File: config.mk
export PLATFORM = ihp-sg13g2
export DESIGN_NAME = fpu_issue_ctrl_flat
export DESIGN_NICKNAME = d
export VERILOG_FILES = /design/src/rtl/fpu_issue_ctrl_if.sv /design/src/rtl/fpu_issue_ctrl.sv /design/src/flat_wrapper.sv
export SDC_FILE = /design/constraint.sdc
export NUM_CORES = 1
export LEC_CHECK = 0
export BUFFER_PORTS_ARGS = -buffer_cell sg13g2_buf_2
export CAP_MARGIN = 5
export CORE_MARGIN = 24
export CORE_UTILIZATION = 46
export DETAILED_ROUTE_END_ITERATION = 8
export GPL_ROUTABILITY_DRIVEN = 0
export PLACE_DENSITY = 0.82
export SYNTH_ARGS = -nofsm -noshare
export SYNTH_HDL_FRONTEND = slang
export SYNTH_SLANG_ARGS = --single-unit
File: constraint.sdc
create_clock -name clock -period 1.2 [get_ports clock]
set_clock_uncertainty 0.2 [all_clocks]
set_input_delay 0.24 -clock clock [delete_from_list [all_inputs] [get_ports clock]]
set_output_delay 0.24 -clock clock [all_outputs]
set_load 0.01 [all_outputs]
File: src/rtl/fpu_issue_ctrl_if.sv
// Request/response handshake bundle between the EX stage (master) and the FPU issue controller (slave).
// Request: valid/ready plus op fields and operands. Response: valid/ready plus result and destination tag.
// Backpressure: the request is held until req_ready; the response is held until resp_ready.
interface fpu_issue_ctrl_if #(
  parameter int WIDTH = 32,
  parameter int TAG_W = 5
);
  logic             req_valid;
  logic             req_ready;
  logic [3:0]       req_op;
  logic [2:0]       req_func3;
  logic             req_rs2_0;
  logic [WIDTH-1:0] req_a;
  logic [WIDTH-1:0] req_b;
  logic [WIDTH-1:0] req_c;
  logic [TAG_W-1:0] req_tag;
  logic             resp_valid;
  logic             resp_ready;
  logic [WIDTH-1:0] resp_data;
  logic [TAG_W-1:0] resp_tag;

  modport master (
    output req_valid, req_op, req_func3, req_rs2_0, req_a, req_b, req_c, req_tag, resp_ready,
    input  req_ready, resp_valid, resp_data, resp_tag
  );

  modport slave (
    input  req_valid, req_op, req_func3, req_rs2_0, req_a, req_b, req_c, req_tag, resp_ready,
    output req_ready, resp_valid, resp_data, resp_tag
  );
endinterface

File: src/rtl/fpu_issue_ctrl.sv
// Single-op issue/completion controller for the multicycle FPU; FPU_FLAGS_EN adds exception flags.
// Latency: accept cycle to first resp_valid cycle = LAT(op)+2; one op in flight (LAT+3 per op back-to-back).
// Backpressure: req_ready only in IDLE; the result is held in DONE until resp_ready; flush drops the op.
module fpu_issue_ctrl #(
  parameter int WIDTH    = 32,
  parameter int TAG_W    = 5,
  parameter int CNT_W    = 5,
  parameter int LAT_ADD  = 7,
  parameter int LAT_MUL  = 5,
  parameter int LAT_DIV  = 6,
  parameter int LAT_CMP  = 1,
  parameter int LAT_SQRT = 16,
  parameter int LAT_CVT  = 6
) (
  input  logic             clock,
  input  logic             clear_n,
  fpu_issue_ctrl_if.slave  bus,
  input  logic             flush,
  output logic             fpu_sel,
  output logic [3:0]       fpu_op,
  output logic [2:0]       fpu_func3,
  output logic             fpu_rs2_0,
  output logic [WIDTH-1:0] fpu_a,
  output logic [WIDTH-1:0] fpu_b,
  output logic [WIDTH-1:0] fpu_c,
  input  logic [WIDTH-1:0] fpu_result,
`ifdef FPU_FLAGS_EN
  input  logic [4:0]       fpu_flags,
  input  logic             fflags_clr,
  output logic [4:0]       resp_flags,
  output logic [4:0]       fflags,
`endif
  output logic             busy
);

  localparam logic [1:0] S_IDLE = 2'd0;
  localparam logic [1:0] S_EXEC = 2'd1;
  localparam logic [1:0] S_DONE = 2'd2;

  logic [1:0]       state;
  logic [CNT_W-1:0] cnt;
  logic [TAG_W-1:0] tag_q;
  logic [WIDTH-1:0] resp_data_q;
  logic [TAG_W-1:0] resp_tag_q;

  // Fused ops run multiply then add; the sum deliberately wraps at CNT_W bits.
  function automatic logic [CNT_W-1:0] lat_of(input logic [3:0] op);
    case (op)
      4'd0, 4'd1:                 lat_of = CNT_W'(LAT_ADD);
      4'd2:                       lat_of = CNT_W'(LAT_MUL);
      4'd3:                       lat_of = CNT_W'(LAT_DIV);
      4'd5, 4'd7:                 lat_of = CNT_W'(LAT_CMP);
      4'd6:                       lat_of = CNT_W'(LAT_SQRT);
      4'd8, 4'd9:                 lat_of = CNT_W'(LAT_CVT);
      4'd10, 4'd11, 4'd12, 4'd13: lat_of = CNT_W'(LAT_MUL) + CNT_W'(LAT_ADD);
      default:                    lat_of = '0;
    endcase
  endfunction

  always_ff @(posedge clock) begin
    if (!clear_n) begin
      state       <= S_IDLE;
      cnt         <= '0;
      tag_q       <= '0;
      fpu_op      <= '0;
      fpu_func3   <= '0;
      fpu_rs2_0   <= 1'b0;
      fpu_a       <= '0;
      fpu_b       <= '0;
      fpu_c       <= '0;
      resp_data_q <= '0;
      resp_tag_q  <= '0;
    end else begin
      case (state)
        S_IDLE: begin
          if (bus.req_valid && !flush) begin
            fpu_op    <= bus.req_op;
            fpu_func3 <= bus.req_func3;
            fpu_rs2_0 <= bus.req_rs2_0;
            fpu_a     <= bus.req_a;
            fpu_b     <= bus.req_b;
            fpu_c     <= bus.req_c;
            tag_q     <= bus.req_tag;
            cnt       <= lat_of(bus.req_op);
            state     <= S_EXEC;
          end
        end
        S_EXEC: begin
          if (flush) begin
            cnt   <= '0;
            state <= S_IDLE;
          end else if (cnt != '0) begin
            cnt <= cnt - CNT_W'(1);
          end else begin
            resp_data_q <= fpu_result;
            resp_tag_q  <= tag_q;
            state       <= S_DONE;
          end
        end
        S_DONE: begin
          if (flush || bus.resp_ready) state <= S_IDLE;
        end
        default: state <= S_IDLE;
      endcase
    end
  end

`ifdef FPU_FLAGS_EN
  // A flush in DONE drops the op, so its flags never reach the sticky register.
  always_ff @(posedge clock) begin
    if (!clear_n) begin
      resp_flags <= '0;
      fflags     <= '0;
    end else begin
      if (state == S_EXEC && !flush && cnt == '0) resp_flags <= fpu_flags;
      if (fflags_clr)
        fflags <= '0;
      else if (state == S_DONE && bus.resp_ready && !flush)
        fflags <= fflags | resp_flags;
    end
  end
`endif

  assign bus.req_ready  = (state == S_IDLE);
  assign bus.resp_valid = (state == S_DONE);
  assign bus.resp_data  = resp_data_q;
  assign bus.resp_tag   = resp_tag_q;
  assign fpu_sel        = (state == S_EXEC);
  assign busy           = (state != S_IDLE);

endmodule
File: src/flat_wrapper.sv
// flat-port wrapper written by rule: the top's interface ports become plain ports
module fpu_issue_ctrl_flat 
#(
  parameter int WIDTH    = 32,
  parameter int TAG_W    = 5,
  parameter int CNT_W    = 5,
  parameter int LAT_ADD  = 7,
  parameter int LAT_MUL  = 5,
  parameter int LAT_DIV  = 6,
  parameter int LAT_CMP  = 1,
  parameter int LAT_SQRT = 16,
  parameter int LAT_CVT  = 6
)
  (clock, clear_n, flush, fpu_sel, fpu_op, fpu_func3, fpu_rs2_0, fpu_a, fpu_b, fpu_c, fpu_result, busy, bus_req_valid, bus_req_op, bus_req_func3, bus_req_rs2_0, bus_req_a, bus_req_b, bus_req_c, bus_req_tag, bus_resp_ready, bus_req_ready, bus_resp_valid, bus_resp_data, bus_resp_tag);
  fpu_issue_ctrl_if #(.WIDTH(WIDTH), .TAG_W(TAG_W)) bus_i ();
  input  logic clock;
  input  logic clear_n;
  input  logic flush;
  output logic fpu_sel;
  output logic [3:0] fpu_op;
  output logic [2:0] fpu_func3;
  output logic fpu_rs2_0;
  output logic [WIDTH-1:0] fpu_a;
  output logic [WIDTH-1:0] fpu_b;
  output logic [WIDTH-1:0] fpu_c;
  input  logic [WIDTH-1:0] fpu_result;
  output logic busy;
  input wire logic [$bits(bus_i.req_valid)-1:0] bus_req_valid;
  input wire logic [$bits(bus_i.req_op)-1:0] bus_req_op;
  input wire logic [$bits(bus_i.req_func3)-1:0] bus_req_func3;
  input wire logic [$bits(bus_i.req_rs2_0)-1:0] bus_req_rs2_0;
  input wire logic [$bits(bus_i.req_a)-1:0] bus_req_a;
  input wire logic [$bits(bus_i.req_b)-1:0] bus_req_b;
  input wire logic [$bits(bus_i.req_c)-1:0] bus_req_c;
  input wire logic [$bits(bus_i.req_tag)-1:0] bus_req_tag;
  input wire logic [$bits(bus_i.resp_ready)-1:0] bus_resp_ready;
  output wire logic [$bits(bus_i.req_ready)-1:0] bus_req_ready;
  output wire logic [$bits(bus_i.resp_valid)-1:0] bus_resp_valid;
  output wire logic [$bits(bus_i.resp_data)-1:0] bus_resp_data;
  output wire logic [$bits(bus_i.resp_tag)-1:0] bus_resp_tag;
  assign bus_i.req_valid = bus_req_valid;
  assign bus_i.req_op = bus_req_op;
  assign bus_i.req_func3 = bus_req_func3;
  assign bus_i.req_rs2_0 = bus_req_rs2_0;
  assign bus_i.req_a = bus_req_a;
  assign bus_i.req_b = bus_req_b;
  assign bus_i.req_c = bus_req_c;
  assign bus_i.req_tag = bus_req_tag;
  assign bus_i.resp_ready = bus_resp_ready;
  assign bus_req_ready = bus_i.req_ready;
  assign bus_resp_valid = bus_i.resp_valid;
  assign bus_resp_data = bus_i.resp_data;
  assign bus_resp_tag = bus_i.resp_tag;
  fpu_issue_ctrl #(.WIDTH(WIDTH), .TAG_W(TAG_W), .CNT_W(CNT_W), .LAT_ADD(LAT_ADD), .LAT_MUL(LAT_MUL), .LAT_DIV(LAT_DIV), .LAT_CMP(LAT_CMP), .LAT_SQRT(LAT_SQRT), .LAT_CVT(LAT_CVT)) u_core (.clock(clock), .clear_n(clear_n), .bus(bus_i), .flush(flush), .fpu_sel(fpu_sel), .fpu_op(fpu_op), .fpu_func3(fpu_func3), .fpu_rs2_0(fpu_rs2_0), .fpu_a(fpu_a), .fpu_b(fpu_b), .fpu_c(fpu_c), .fpu_result(fpu_result), .busy(busy));
endmodule
# ---- Word-level counts from Yosys, hierarchy flattened
# Memory sizes are Yosys's and may differ from the RTL's.
# Cells that the tools add are included.
dict set report totals {
  in_bits 146
  regBits 153
  romBits 80
  latchBits 0
  wordCells 41
  memories 1
  ramBits 0
  output_inout_bits 145
}
dict set report op_classes {
  div_mod_pow 0
  shift 0
  eq_ne 6
  bitwise 2
  n_lt_le_gt_ge 0
  multipliers 0
  muxes 9
  reduce_logical 11
  n_addsub 1
}
# memory words width read_ports rd_clocked_by_memory_dff write_ports line_no
set memory_table {}
lappend memory_table {{(no name shown)} 16 5 1 0 0 fpu_issue_ctrl.sv:48} ;# case (op)
# cell n
set ops {}
lappend ops {{$mux 5} 3}
lappend ops {{$pmux 5 s2} 1}
lappend ops {{$reduce_and 3->1} 3}
lappend ops {{$mux 2} 4}
lappend ops {{$pmux 2 s3} 1}
lappend ops {{$reduce_bool 5->1} 1}
lappend ops {{$sub 5x1->5 const B} 1}
lappend ops {{$ne 2x1->1 const B} 2}
lappend ops {{$reduce_bool 2->1} 2}
lappend ops {{$ne 3x2->1 const B} 1}
lappend ops {{$ne 3x3->1 const B} 1}
lappend ops {{$eq 2x1->1 const B} 1}
lappend ops {{$eq 2x2->1 const B} 1}
lappend ops {{$logic_not 2->1} 1}
lappend ops {{$not 1->1} 2}
lappend ops {{$reduce_and 2->1} 1}
lappend ops {{$logic_and 1x1->1} 1}
lappend ops {{$logic_not 1->1} 1}
lappend ops {{$logic_or 1x1->1} 1}

# ---- Longest topological paths before layout
# Gate-level depths: netlist (run 1).
dict set report depth {
  ltp_word 4
  mapped_depth 9
  mapped_depth_nobuf 5
}

# ---- Worst setup path after synthesis (run 1)
# Ideal clock, no wire load.
dict set report synth_path {
  path_kind {reg-to-reg}
  startpoint {register u_core.state[0]}
  endpoint {register u_core.resp_data_q[10] (netlist: u_core.bus.resp_data[10])}
  slack_ns -0.121
  path_stages_with_launch 10
  arrival_time_ns 0.988
  period_less_slack_ns 1.321
  t_required_ns 0.868
  setup_time_ns 0.132
  n_path_buf 4
  path_cell_list {dfrbpq_1 > nor2b_2 > buf_8 > nor2b_2 > and2_1 > buf_8 > buf_16 > buf_16 > nand2b_1 > a21oi_2}
}
dict set report synth_via {
  elab_chain_cells 2
}
# item line_no
set synth_rtl {}
lappend synth_rtl {{start: declaration} fpu_issue_ctrl.sv:40} ;# logic [1:0] state;
lappend synth_rtl {{start signal: assignment} fpu_issue_ctrl.sv:62} ;# state <= S_IDLE;
lappend synth_rtl {{start signal: assignment} fpu_issue_ctrl.sv:85} ;# state <= S_EXEC;
lappend synth_rtl {{start signal: assignment} fpu_issue_ctrl.sv:91} ;# state <= S_IDLE;
lappend synth_rtl {{$eq 2x1->1} n/a}
lappend synth_rtl {{via fpu_sel} flat_wrapper.sv:19} ;# output logic fpu_sel;
lappend synth_rtl {{$reduce_and 3->1 (no source line)} n/a}
lappend synth_rtl {{end signal: assignment} fpu_issue_ctrl.sv:95} ;# resp_data_q <= fpu_result;
lappend synth_rtl {{end: declaration} fpu_issue_ctrl.sv:43} ;# logic [WIDTH-1:0] resp_data_q;
# The timed path passes the listed nets, and every way through them passes these cells.
# A chain may end at the register's enable or synchronous reset.

# ---- Worst setup path in the final report (run 1)
dict set report layout_path {
  startpoint {register u_core.state[0]}
  endpoint {register u_core.resp_data_q[7] (netlist: u_core.bus.resp_data[7])}
}
dict set report layout_via {
  elab_chain_cells 2
}
# item line_no
set layout_rtl {}
lappend layout_rtl {{$eq 2x1->1} fpu_issue_ctrl.sv:74} ;# case (state)
lappend layout_rtl {{$reduce_and 3->1 (no source line)} n/a}
# No other way between the ends.

==> metrics.md, run 1 <==
| Metric | Value |
|---|---|
| Synth area leaders | dfrbpq_1, mux2_1, and2_1 |
| Largest net degree at the start of global routing | 17 |
| Max cap viols | 0 |
| Worst R2R Start | u_core.state[0] |
| Routed vias/inst | about 6 |
| Die Ht | approximately 220 um |
| Post-DP HPWL | ~25 mm |
| Clock power share | 0.394 |
| # IOs | 291 |
| Die X-Extent | 215.9 um |
| Overflow after GRT | 0 |
| Max Slew Vio Count | 0 |
| Die area | 46630 um^2 |
| Nets | 1439 |
| CP top delay family | simple AND/OR/NAND/NOR gates |
| Gr usage total | 0.1284 |
| Pins over their fanout limit | 1 |
| Crit-path max FO | 8 |
| Top cell by count, worst path | buf_16 |
| Pre-antenna DRT Iters | 5 |
| Clock Latency Late Sink | 380 ps |
| Seq/Total Area, Yosys | 0.5778 |
| CP Capture Type | flip-flop |
| Vias in the first global route | 7493 |
| Final worst path period need | 1412 ps |
| Via count | approximately 7600 |
| Net Switching | 2.742 mW |
| Cell type with the largest total area after synthesis | dfrbpq_1 |
| TAP cells | 0 |
| Tot Pwr | 15.01 mW |
| FF+latch count, synth | 153 |
| Ys Warns | 1 |
| Cell with the most instances after synthesis | dfrbpq_1 |
| Initial antenna violation count | 0 |
| Hold Startpoint | u_core.bus.resp_data[29] |
| Endpoints failing setup | 156 |
| Top_reg_cell synth | dfrbpq_1 |
| Iter 0 DRT Violations | 626 |
| Distinct cells, synth | 27 |
| Final Hold Fails | 0 |
| Comb pwr share | 0.121 |
| Pwr/cell area | 660.9 nW/um^2 |
| Worst setup path start | u_core.state[0] |
| Count of input and output buffers | 290 |
| Post-Syn Area per Cell | 22.03 um^2 |
| Setup TNS Final | -21780 ps |
| Fillers | 753 |
| CTS tree | done |
| Req. time, crit path | between 1000 and 1500 ps |
| Sw frac | 0.1827 |
| Worst Tran Pin Value | 178.0 ps |
| Cell count after synthesis | 589 |
| Critical path type | flip-flop to flip-flop |
| H-Tree Level Count | 5 |
| Share of the synthesized area in the top cell type | 0.5778 |
| Mapped cell area | 12970 um^2 |
| Class of the worst hold path | flip-flop to flip-flop |
| Core area | 27230 um^2 |
| Rel. slew slack | 0.9290 |
| Layout cell share with drive strength beyond 1 | 0.3941 |
| Outcome | finished with violations |
| Lkg Pwr | 582.5 nW |
| Area grow syn2layout | 75.03% |
| Seq pwr share | 0.485 |
| Final WL | 48.34 mm |
| Cell-internal power | 12.26 mW |
| Clk sinks | 153 |
| Post-route ant nets | 0 |
| DRC | 0 |
| Tcrit/Tclk final | 1.176 |
| Site Rows | 43 |
| Final worst setup slack | -211.7 ps |
| Fmax | 708.4 MHz |
| Max clock buf depth | 3 |
| Drt wl/cell | 37.21 um |
| Violations in the final reports | fanout limit, setup timing |
| CTS Buf Count | between 40 and 50 |
| N_diodes | 0 |
| Critical Path AT | approximately 1500 ps |
| Reg clk slew, reported paths | 30 ps |
| Synth cell count leaders | dfrbpq_1, and2_1, mux2_1 |
| Maximum VDD drop | 10.03 mV |
| Worst Path Buf+Inv | 3 |
| Starting Density | 0.4764 |
| First-pass GRT wire length | 63.98 mm |
| CP max stage cell | dfrbpq_2 |
| CP peak stage delay | about 190 ps |
| CP Launch Type | flip-flop |
| Critical Path, Cell by Cell | nor2b_2 -> nor2b_2 -> and2_2 -> buf_16 -> buf_16 -> buf_16 -> nand2_2 -> a21oi_2 |
| Root buffer cell | buf_8 |
| RSZ-0062 raised after global routing | true |
## timing repair
action / 4_1_cts / 5_1_grt
hold endpoints to repair: 145 / 0
setup buffers: 24 / 11
pin swaps: 59 / 30
hold buffers: 145 / 0
gates resized for setup: 91 / 48
endpoints found under the setup margin: 143 / 157
## cell families (layout without fill, tap and decap cells)
| logic type | count (synthesis) | count (layout) | share of synthesized area |
|---|---|---|---|
| buf+inv | 48 | 606 | 0.05776 |
| other cells | 1 | 153 | 0.0005594 |
| simple gates | 221 | 221 | 0.1576 |
| mux | 108 | 108 | 0.1511 |
| flops | 153 | 153 | 0.5778 |
| compound gates | 57 | 57 | 0.05412 |
| xor+xnor | 1 | 1 | 0.001119 |
## flip-flops by register name, summed over array words and instances (netlist names)
| register | flops |
|---|---|
| u_core.bus.resp_data | 32 |
| u_core.fpu_a | 32 |
| u_core.fpu_b | 32 |
| u_core.fpu_c | 32 |
| u_core.bus.resp_tag | 5 |
| u_core.cnt | 5 |
| u_core.tag_q | 5 |
| u_core.fpu_op | 4 |
| u_core.fpu_func3 | 3 |
| u_core.state | 2 |
| u_core.fpu_rs2_0 | 1 |
## layout make-up
type | instances | area (um^2) | area share
Timing Repair Buffer | 544 | 7648 | 0.3368
Multi-Input combinational cell | 387 | 4866 | 0.2143
Sequential cell | 153 | 7501 | 0.3303
Clock inverter | 7 | 38.10 | 0.001678
Inverter | 5 | 32.66 | 0.001438
Clock buffer | 50 | 1511 | 0.06656
Tie cell | 153 | 1110 | 0.04890
## layout by cell type, fill, tap and decap left out, drive strengths merged
master	count
o21ai	10
dlygate4sd3	145
or3	1
mux2	108
a21oi	44
a22oi	3
nor4	2
nor2b	5
nand2	40
nand2b	45
dfrbpq	153
inv	12
xnor2	1
nor3	4
and2	111
or2	2
nor2	11
buf	449
tiehi	153
## layer usage
metal / up-vias / wire (um) / global-route usage
Metal1: 3344 / - / -
Metal2: 3758 / 25970 / 0.3511
Metal3: 516 / 18090 / 0.1673
Metal4: 4 / 4248 / 0.01796
Metal5: - / 31 / 0
## worst reg2reg max path: cells and delay by family, from the launching register on
family	cells	stage delay, ps
buffers and inverters	3	260
AND/OR/NAND/NOR	4	540
AO/OA/AOI/OAI	1	90
flip-flops	1	190
## stage by stage
step	hold slack, ps	instances	setup WS, ps	area [um^2]	util
after floorplan	75.01	741	-105.3	14360	-
after global placement	85.93	1071	-157.0	17140	0.6296
after detailed placement	90.00	1071	-195.8	17140	0.6296
after CTS	89.12	1297	-139.8	22410	0.8229
after global routing	113.6	1299	-262.8	22710	0.8339
final	99.56	1299	-211.7	22710	0.8339
## path summary, 6_finish.rpt
path | slack [ps] | cells after the start | endpoint
min reg2reg | 100 | 2 | u_core.bus.resp_data[29]
max | -210 | 8 | u_core.bus.resp_data[7]
max reg2reg | -210 | 8 | u_core.bus.resp_data[7]
min | 100 | 2 | u_core.bus.resp_data[29]
## power groups by stage
stage          combinational [mW]  clock (mW)  sequential, mW
4_1_cts                      1.63        5.79            7.26
2_1_floorplan               0.645           0            7.33
6_report                     1.82        5.91            7.27
3_3_place_gp                 1.10           0            7.30
3_5_place_dp                 1.12           0            7.31
5_1_grt                      1.91        6.17            7.28
Power figures use the tool's default switching activity.
==> run 2, diff against run 1 <==
--- a/config.mk
+++ b/config.mk
@@ -5,10 +5,10 @@
 export SDC_FILE = /design/constraint.sdc
 export NUM_CORES = 1
 export LEC_CHECK = 0
+export ABC_AREA = 1
 export BUFFER_PORTS_ARGS = -buffer_cell sg13g2_buf_2
 export CAP_MARGIN = 5
-export CORE_MARGIN = 24
-export CORE_UTILIZATION = 46
+export CORE_UTILIZATION = 45
 export DETAILED_ROUTE_END_ITERATION = 8
 export GPL_ROUTABILITY_DRIVEN = 0
 export PLACE_DENSITY = 0.82
==> run 2 against run 1 <==
- the run still ends with fanout limit, setup timing unresolved
- utilization is 1.5 points higher
- routed wire length is 3.3% higher
- final area is 3.4% lower
- flip-flop and latch count stayed put
- final cell count is 11% higher
- non-clock buffer count is 31 higher
- highest routed layer unchanged
==> metrics.md, run 2 <==
| Metric | Value |
|---|---|
| Pre-CTS WS | -171.8 ps (+23.99 ps) |
| Mapped cell area | 12000 um^2 (-7.5%) |
| Area grow syn2layout | 82.82% |
| Tcrit/Tclk final | 1.189 (+0.01232) |
| Synth cell count leaders | a21oi_1, inv_1, dfrbpq_1 |
| Pre-antenna DRT Iters | 5 (unchanged) |
| Violations in the final reports | fanout limit, setup timing |
| Critical Path AT | 1450 ps (about the same) |
| Lkg Pwr | 527.5 nW (-9.4%) |
| Ys Warns | 1 (unchanged) |
| Post-Syn Area per Cell | 16.85 um^2 (-23%) |
| Max Slew Vio Count | 0 (unchanged) |
| Largest net degree at the start of global routing | 17 (unchanged) |
| Root buffer cell | buf_8 |
| Max cap viols | 0 (unchanged) |
| Nets | 1586 (+10%) |
| Cell type with the largest total area after synthesis | dfrbpq_1 |
| Initial antenna violation count | 1 (+1) |
| Comb pwr share | 0.122 (about the same) |
| Clock Latency Late Sink | 360 ps (-20 ps) |
| DRC | 0 (unchanged) |
| Die area | 39320 um^2 (-16%) |
| Outcome | finished with violations |
| Clock power share | 0.391 (-0.003) |
| Overflow after GRT | 0 (unchanged) |
| Pins over their fanout limit | 1 (unchanged) |
| Simple-Gate Fraction of Synth Area | 0.03327 (-0.1244) |
| Cell area after placement | 16510 um^2 (-3.7%) |
| Die Ht | 198.3 um (-8.2%) |
| Most common cell after layout, fill and taps aside | buf_2 |
| Xor/xnor cell area share of the yosys netlist | 0.003629 (+0.002510) |
| TAP cells | 0 (unchanged) |
| Endpoints failing setup | 122 (-22%) |
| Final WL | 49.93 mm (+3.3%) |
| Crit-path max FO | 8 (unchanged) |
| Clk sinks | 153 (unchanged) |
| Design area | 21940 um^2 (-3.4%) |
| Post-synthesis mux area share | 0 (-0.1511) |
| Post-DP HPWL | 24.19 mm (-5.0%) |
| Pwr/cell area | 694.9 nW/um^2 (+5.2%) |
| # IOs | 291 (unchanged) |
| Cell with the most instances after synthesis | a21oi_1 |
| Setup TNS Final | -11070 ps (+10710 ps) |
| Count of input and output buffers | 290 (unchanged) |
| Reg clk slew, reported paths | 30 ps (about the same) |
| Layout cell share with drive strength beyond 1 | 0.3128 (-0.08135) |
| Via count | 8623 (+13%) |
| Fin util | 0.8491 (+0.01519) |
| CP Launch Type | flip-flop |
| Fillers | 708 (-6.0%) |
| Gr usage total | 0.1411 (+0.01276) |
| First-pass GRT wire length | 61.98 mm (-3.1%) |
| Net Switching | 3.019 mW (+10%) |
| Highest-count cells in the layout ignoring fill and taps | buf_2, inv_1, tiehi, dfrbpq_1, o21ai_1 |
| Drt wl/cell | 34.53 um (-7.2%) |
| FF+latch count, synth | 153 (unchanged) |
| Req. time, crit path | 1220 ps (-30 ps) |
| Class of the worst hold path | flip-flop to flip-flop |
| Seq/Total Area, Yosys | 0.6247 (+0.04691) |
| RSZ-0062 raised after global routing | true |
| CP Capture Type | flip-flop |
| Share of the synthesized area in the top cell type | 0.6247 (+0.04691) |
| Fmax | 701.0 MHz (-1.0%) |
| Cell-internal power | 12.22 mW (-0.32%) |
| Final Hold Fails | 0 (unchanged) |
| Vias in the first global route | 7760 (+3.6%) |
| Sw frac | 0.1981 (+0.01535) |
| Flop-to-flop setup slack | -230 ps (about the same) |
| Iter 0 DRT Violations | 928 (+48%) |
| Cell count after synthesis | 712 (+21%) |
| Synth area leaders | dfrbpq_1, a21oi_1, o21ai_1 |
| Seq pwr share | 0.487 (+0.002) |
| Rel. slew slack | 0.9196 (-0.009467) |
| Max clock buf depth | 3 (unchanged) |
| Final worst setup slack | -226.4 ps (-14.78 ps) |
| Distinct cells, synth | 20 (-26%) |
| Starting Density | 0.4645 (-0.01198) |
| Core area | 25830 um^2 (-5.1%) |
| H-Tree Level Count | 5 (unchanged) |
| Largest family of logic cells by synthesized area | compound AO/OA/AOI/OAI gates |
| Routed vias/inst | 5.963 (+1.6%) |
| Site Rows | 42 (-2.3%) |
| Maximum VDD drop | 29.57 mV (+190%) |
| Top_reg_cell synth | dfrbpq_1 |
| Compound-Gate Fraction of Synth Area | 0.2283 (+0.1742) |
| Post-route ant nets | 0 (unchanged) |
| Die X-Extent | 198.3 um (-8.2%) |
| CTS Buf Count | 49 (unchanged) |
| Critical path type | flip-flop to flip-flop |
| Final worst path period need | 1426 ps (+14.78 ps) |
| Worst Tran Pin Value | 201.7 ps (+23.74 ps) |
| CTS tree | done |
run 2: changes by cell type after synthesis, moves of 29 or more:
cell	before	now
inv_1	5	154
o21ai_1	10	147
a21oi_2	33	0
and2_1	111	0
mux2_1	108	0
nand2b_1	45	1
a21oi_1	11	155
nand2_2	30	1
run 2: layer usage:
metal   track usage  wire (um)  vias to the layer above  part of all wire
Metal5            0         39                        -           0.00078
Metal4      0.02820       7065                       16              0.14
Metal3       0.1807      17870                      783              0.36
Metal2       0.3810      24950                     4090              0.50
Metal1            -          -                     3734                 -
run 2: layout make-up:
class | count | area (um^2) | area share
Timing Repair Buffer | 575 | 7624 | 0.3476
Sequential cell | 153 | 7499 | 0.3419
Multi-Input combinational cell | 354 | 3293 | 0.1501
Clock buffer | 49 | 1504 | 0.06857
Tie cell | 153 | 1110 | 0.05062
Inverter | 154 | 861.8 | 0.03929
Clock inverter | 7 | 38.10 | 0.001737
Antenna cell | 1 | 5.443 | 0.0002481
run 2: kinds of logic after synthesis:
kind of cell / Yosys count
AO/OA/AOI/OAI: 302
XOR/XNOR: 3
buffers and inverters: 204
flip-flops: 153
other: 1
AND/OR/NAND/NOR: 49
run 2: stage by stage:
step                      instances  power (mW)  hold slack, ps
after floorplan                 864       7.909           69.23
after global placement         1211       8.506           72.81
after detailed placement       1211       8.547           77.86
after CTS                      1414       14.58           56.25
after global routing           1446       15.57           97.07
final                          1446       15.24           85.35
run 2: worst paths after layout:
kind / start / end / cells after the start
min: u_core.fpu_c[3] / u_core.fpu_c[3] / 2
max: u_core.state[0] / u_core.bus.resp_data[12] / 9
max reg2reg: u_core.state[0] / u_core.bus.resp_data[12] / 9
min reg2reg: u_core.fpu_c[3] / u_core.fpu_c[3] / 2
run 2: timing repair:
action | in CTS | in global routing
pin swaps | 2 | 31
setup buffers | 4 | 33
endpoints found under the hold margin | 143 | 0
hold buffers | 144 | 0
setup endpoints to repair | 55 | 136
resized for setup | 17 | 112
run 2: power by group through the flow:
stage | clock [mW] | sequential, mW | combinational [mW]
after global placement | 0 | 7.43 | 1.08
after floorplan | 0 | 7.48 | 0.430
after detailed placement | 0 | 7.44 | 1.11
final | 5.96 | 7.42 | 1.86
after CTS | 5.75 | 7.39 | 1.44
after global routing | 6.17 | 7.43 | 1.97
run 2: critical path, stage by stage (launching register included):
cell and delay [ps]:
dfrbpq_2 210, inv_2 40, nor2_2 100, nand2_2 80, nor3_2 140, buf_8 130
buf_1 100, buf_8 90, o21ai_1 70, a21oi_1 130
==> run 3, diff against run 2 <==
--- a/config.mk
+++ b/config.mk
@@ -8,10 +8,12 @@
 export ABC_AREA = 1
 export BUFFER_PORTS_ARGS = -buffer_cell sg13g2_buf_2
 export CAP_MARGIN = 5
-export CORE_UTILIZATION = 45
+export CORE_UTILIZATION = 48
+export CTS_CLUSTER_DIAMETER = 30
 export DETAILED_ROUTE_END_ITERATION = 8
 export GPL_ROUTABILITY_DRIVEN = 0
-export PLACE_DENSITY = 0.82
+export HOLD_SLACK_MARGIN = 0.12
+export PLACE_DENSITY = 0.83
 export SYNTH_ARGS = -nofsm -noshare
 export SYNTH_HDL_FRONTEND = slang
 export SYNTH_SLANG_ARGS = --single-unit
==> constraint.sdc (replaced) <==
create_clock -name clock -period 1.7 [get_ports clock]
set_clock_uncertainty 0.2 [all_clocks]
set_input_delay 0.34 -clock clock [delete_from_list [all_inputs] [get_ports clock]]
set_output_delay 0.34 -clock clock [all_outputs]
set_load 0.01 [all_outputs]
==> run 3 against run 2 <==
- the run ends with fanout limit unresolved
- global-route usage rose by 2.8 points
- non-clock buffer count rose by 55
- worst setup slack improved by 230 ps
- clock power fell by 29%
- combinational power fell by 31%
- critical path depth fell by 2
- register-to-register slack improved by 230 ps
- final cell count rose by 3.7%
- die area fell by 5.2%
- routed wire length rose by 1.5%
- highest routed layer unchanged
==> metrics.md, run 3 (synthesis results as in run 2) <==
| Metric | Value |
|---|---|
| Outcome | finished with violations |
| Violations in the final reports | fanout limit |
| Maximum VDD drop | 11.76 mV (-60%) |
| Highest-count cells in the layout ignoring fill and taps | buf_2, dlygate4sd3_1, inv_1, a21oi_1 |
| Lkg Pwr | 432.2 nW (-18%) |
| Area grow syn2layout | 80.49% |
| Final WL | 50.70 mm (+1.5%) |
| Die Ht | 193.1 um (-2.6%) |
| Gr usage total | 0.1690 (+0.02784) |
| Vias in the first global route | 8442 (+8.8%) |
| Final worst setup slack | 5.213 ps (+231.7 ps) |
| Die X-Extent | 193.1 um (-2.6%) |
| H-Tree Level Count | 5 (unchanged) |
| CP Capture Type | flip-flop |
| Count of input and output buffers | 290 (unchanged) |
| Post-route ant nets | 0 (unchanged) |
| Final Hold Fails | 0 (unchanged) |
| Iter 0 DRT Violations | 1117 (+20%) |
| Max cap viols | 0 (unchanged) |
| Clk sinks | 153 (unchanged) |
| Critical Path AT | 1740 ps (+290 ps) |
| Tcrit/Tclk final | 0.9969 (-0.1918) |
| Worst Tran Pin Value | 291.8 ps (+90.13 ps) |
| TAP cells | 0 (unchanged) |
| Drt wl/cell | 33.80 um (-2.1%) |
| Seq pwr share | 0.486 (about the same) |
| Die area | 37290 um^2 (-5.2%) |
| Post-DP HPWL | 24.09 mm (-0.43%) |
| Most common cell after layout, fill and taps aside | buf_2 |
| Initial antenna violation count | 0 (-1) |
| Cell area after placement | 15990 um^2 (-3.1%) |
| Clock Latency Late Sink | 370 ps (about the same) |
| RSZ-0062 raised after global routing | true |
| CTS tree | done |
| Tot Pwr | 10.77 mW (-29%) |
| Fillers | 643 (-9.2%) |
| DRC | 0 (unchanged) |
| Req. time, crit path | 1750 ps (+530 ps) |
| Net Switching | 2.148 mW (-29%) |
| Starting Density | 0.4917 (+0.02728) |
| Largest net degree at the start of global routing | 17 (unchanged) |
| Root buffer cell | buf_8 |
| Design area | 21660 um^2 (-1.3%) |
| Clock power share | 0.394 (+0.003) |
| Via count | 8914 (+3.4%) |
| CP Launch Type | flip-flop |
| Endpoints failing setup | 0 (-100%) |
| Crit-path max FO | 5 (-3) |
| CTS Buf Count | 49 (unchanged) |
| Pre-antenna DRT Iters | 5 (unchanged) |
| Critical path type | flip-flop to flip-flop |
| Overflow after GRT | 0 (unchanged) |
| Nets | 1641 (+3.5%) |
| Pins over their fanout limit | 1 (unchanged) |
| Max clock buf depth | 3 (unchanged) |
| Rel. slew slack | 0.8836 (-0.03595) |
| Layout cell share with drive strength beyond 1 | 0.2460 (-0.06680) |
| # IOs | 291 (unchanged) |
| Pwr/cell area | 497.1 nW/um^2 (-28%) |
| Pre-CTS WS | 113.0 ps (+284.8 ps) |
| Fin util | 0.8876 (+0.03843) |
| Sw frac | 0.1996 (+0.001492) |
| Site Rows | 41 (-2.4%) |
| First-pass GRT wire length | 68.86 mm (+11%) |
| Final worst path period need | 1695 ps (+268.3 ps) |
| Comb pwr share | 0.119 (-0.003) |
| Fmax | 590.0 MHz (-16%) |
| Cell-internal power | 8.617 mW (-30%) |
| Class of the worst hold path | flip-flop to flip-flop |
| Max Slew Vio Count | 0 (unchanged) |
| Reg clk slew, reported paths | 30 ps (about the same) |
| N_diodes | 0 (-1) |
| Core area | 24400 um^2 (-5.5%) |
| Routed vias/inst | 5.943 (-0.35%) |
## run 3: final cells by class
class | instances | area (um^2) | share of cell area
sequential | 153 | 7495 | 0.3461
clock inverter | 7 | 38.10 | 0.001759
tie | 153 | 1110 | 0.05127
clock buffer | 49 | 1504 | 0.06945
timing repair buffer | 630 | 7481 | 0.3454
inverter | 154 | 838.3 | 0.03871
multi-input combinational | 354 | 3190 | 0.1473
## run 3: power groups by stage
stage	clock network (mW)	registers [mW]	logic [mW]
CTS	4.06	5.21	1.13
detailed placement	0	5.25	0.720
global placement	0	5.24	0.702
global route	4.39	5.24	1.35
floorplan	0	5.28	0.303
finish	4.24	5.24	1.29
## run 3: routing by layer
layer | GRT usage | wire (um) | vias up
Metal1 | - | - | 3849
Metal2 | 0.4643 | 25700 | 4282
Metal3 | 0.2096 | 18340 | 770
Metal4 | 0.03311 | 6619 | 13
Metal5 | 0 | 43 | -
## run 3: critical path, cell delays in order, from the launching register on
cell	delay, ps
dfrbpq_1	200
nor2_2	100
nand2_2	90
buf_2	110
buf_1	140
o21ai_1	210
a21oi_1	100
dlygate4sd3_1	420
## run 3: final timing paths
path / startpoint / endpoint / slack [ps] / cells past startpoint
worst min-delay path: u_core.cnt[2] / u_core.cnt[2] / 120 / 2
worst max register to register: u_core.state[0] / u_core.fpu_c[17] / 5 / 7
worst max-delay path: u_core.state[0] / u_core.fpu_c[17] / 5 / 7
worst min register to register: u_core.cnt[2] / u_core.cnt[2] / 120 / 2
## run 3: per-stage QoR
stage          TNS (ps)  cells  hold slack (ps)
2_1_floorplan         0    864            69.23
5_1_grt          -258.3   1500            132.3
4_1_cts               0   1499            121.0
3_5_place_dp          0   1193            76.19
6_report              0   1500            119.2
3_3_place_gp          0   1193            73.85
## run 3: repair_timing
item	CTS	global route
gates resized for setup	0	15
endpoints found under the setup margin	0	38
hold buffers	250	0
setup buffers	0	2
endpoints found under the hold margin	146	0
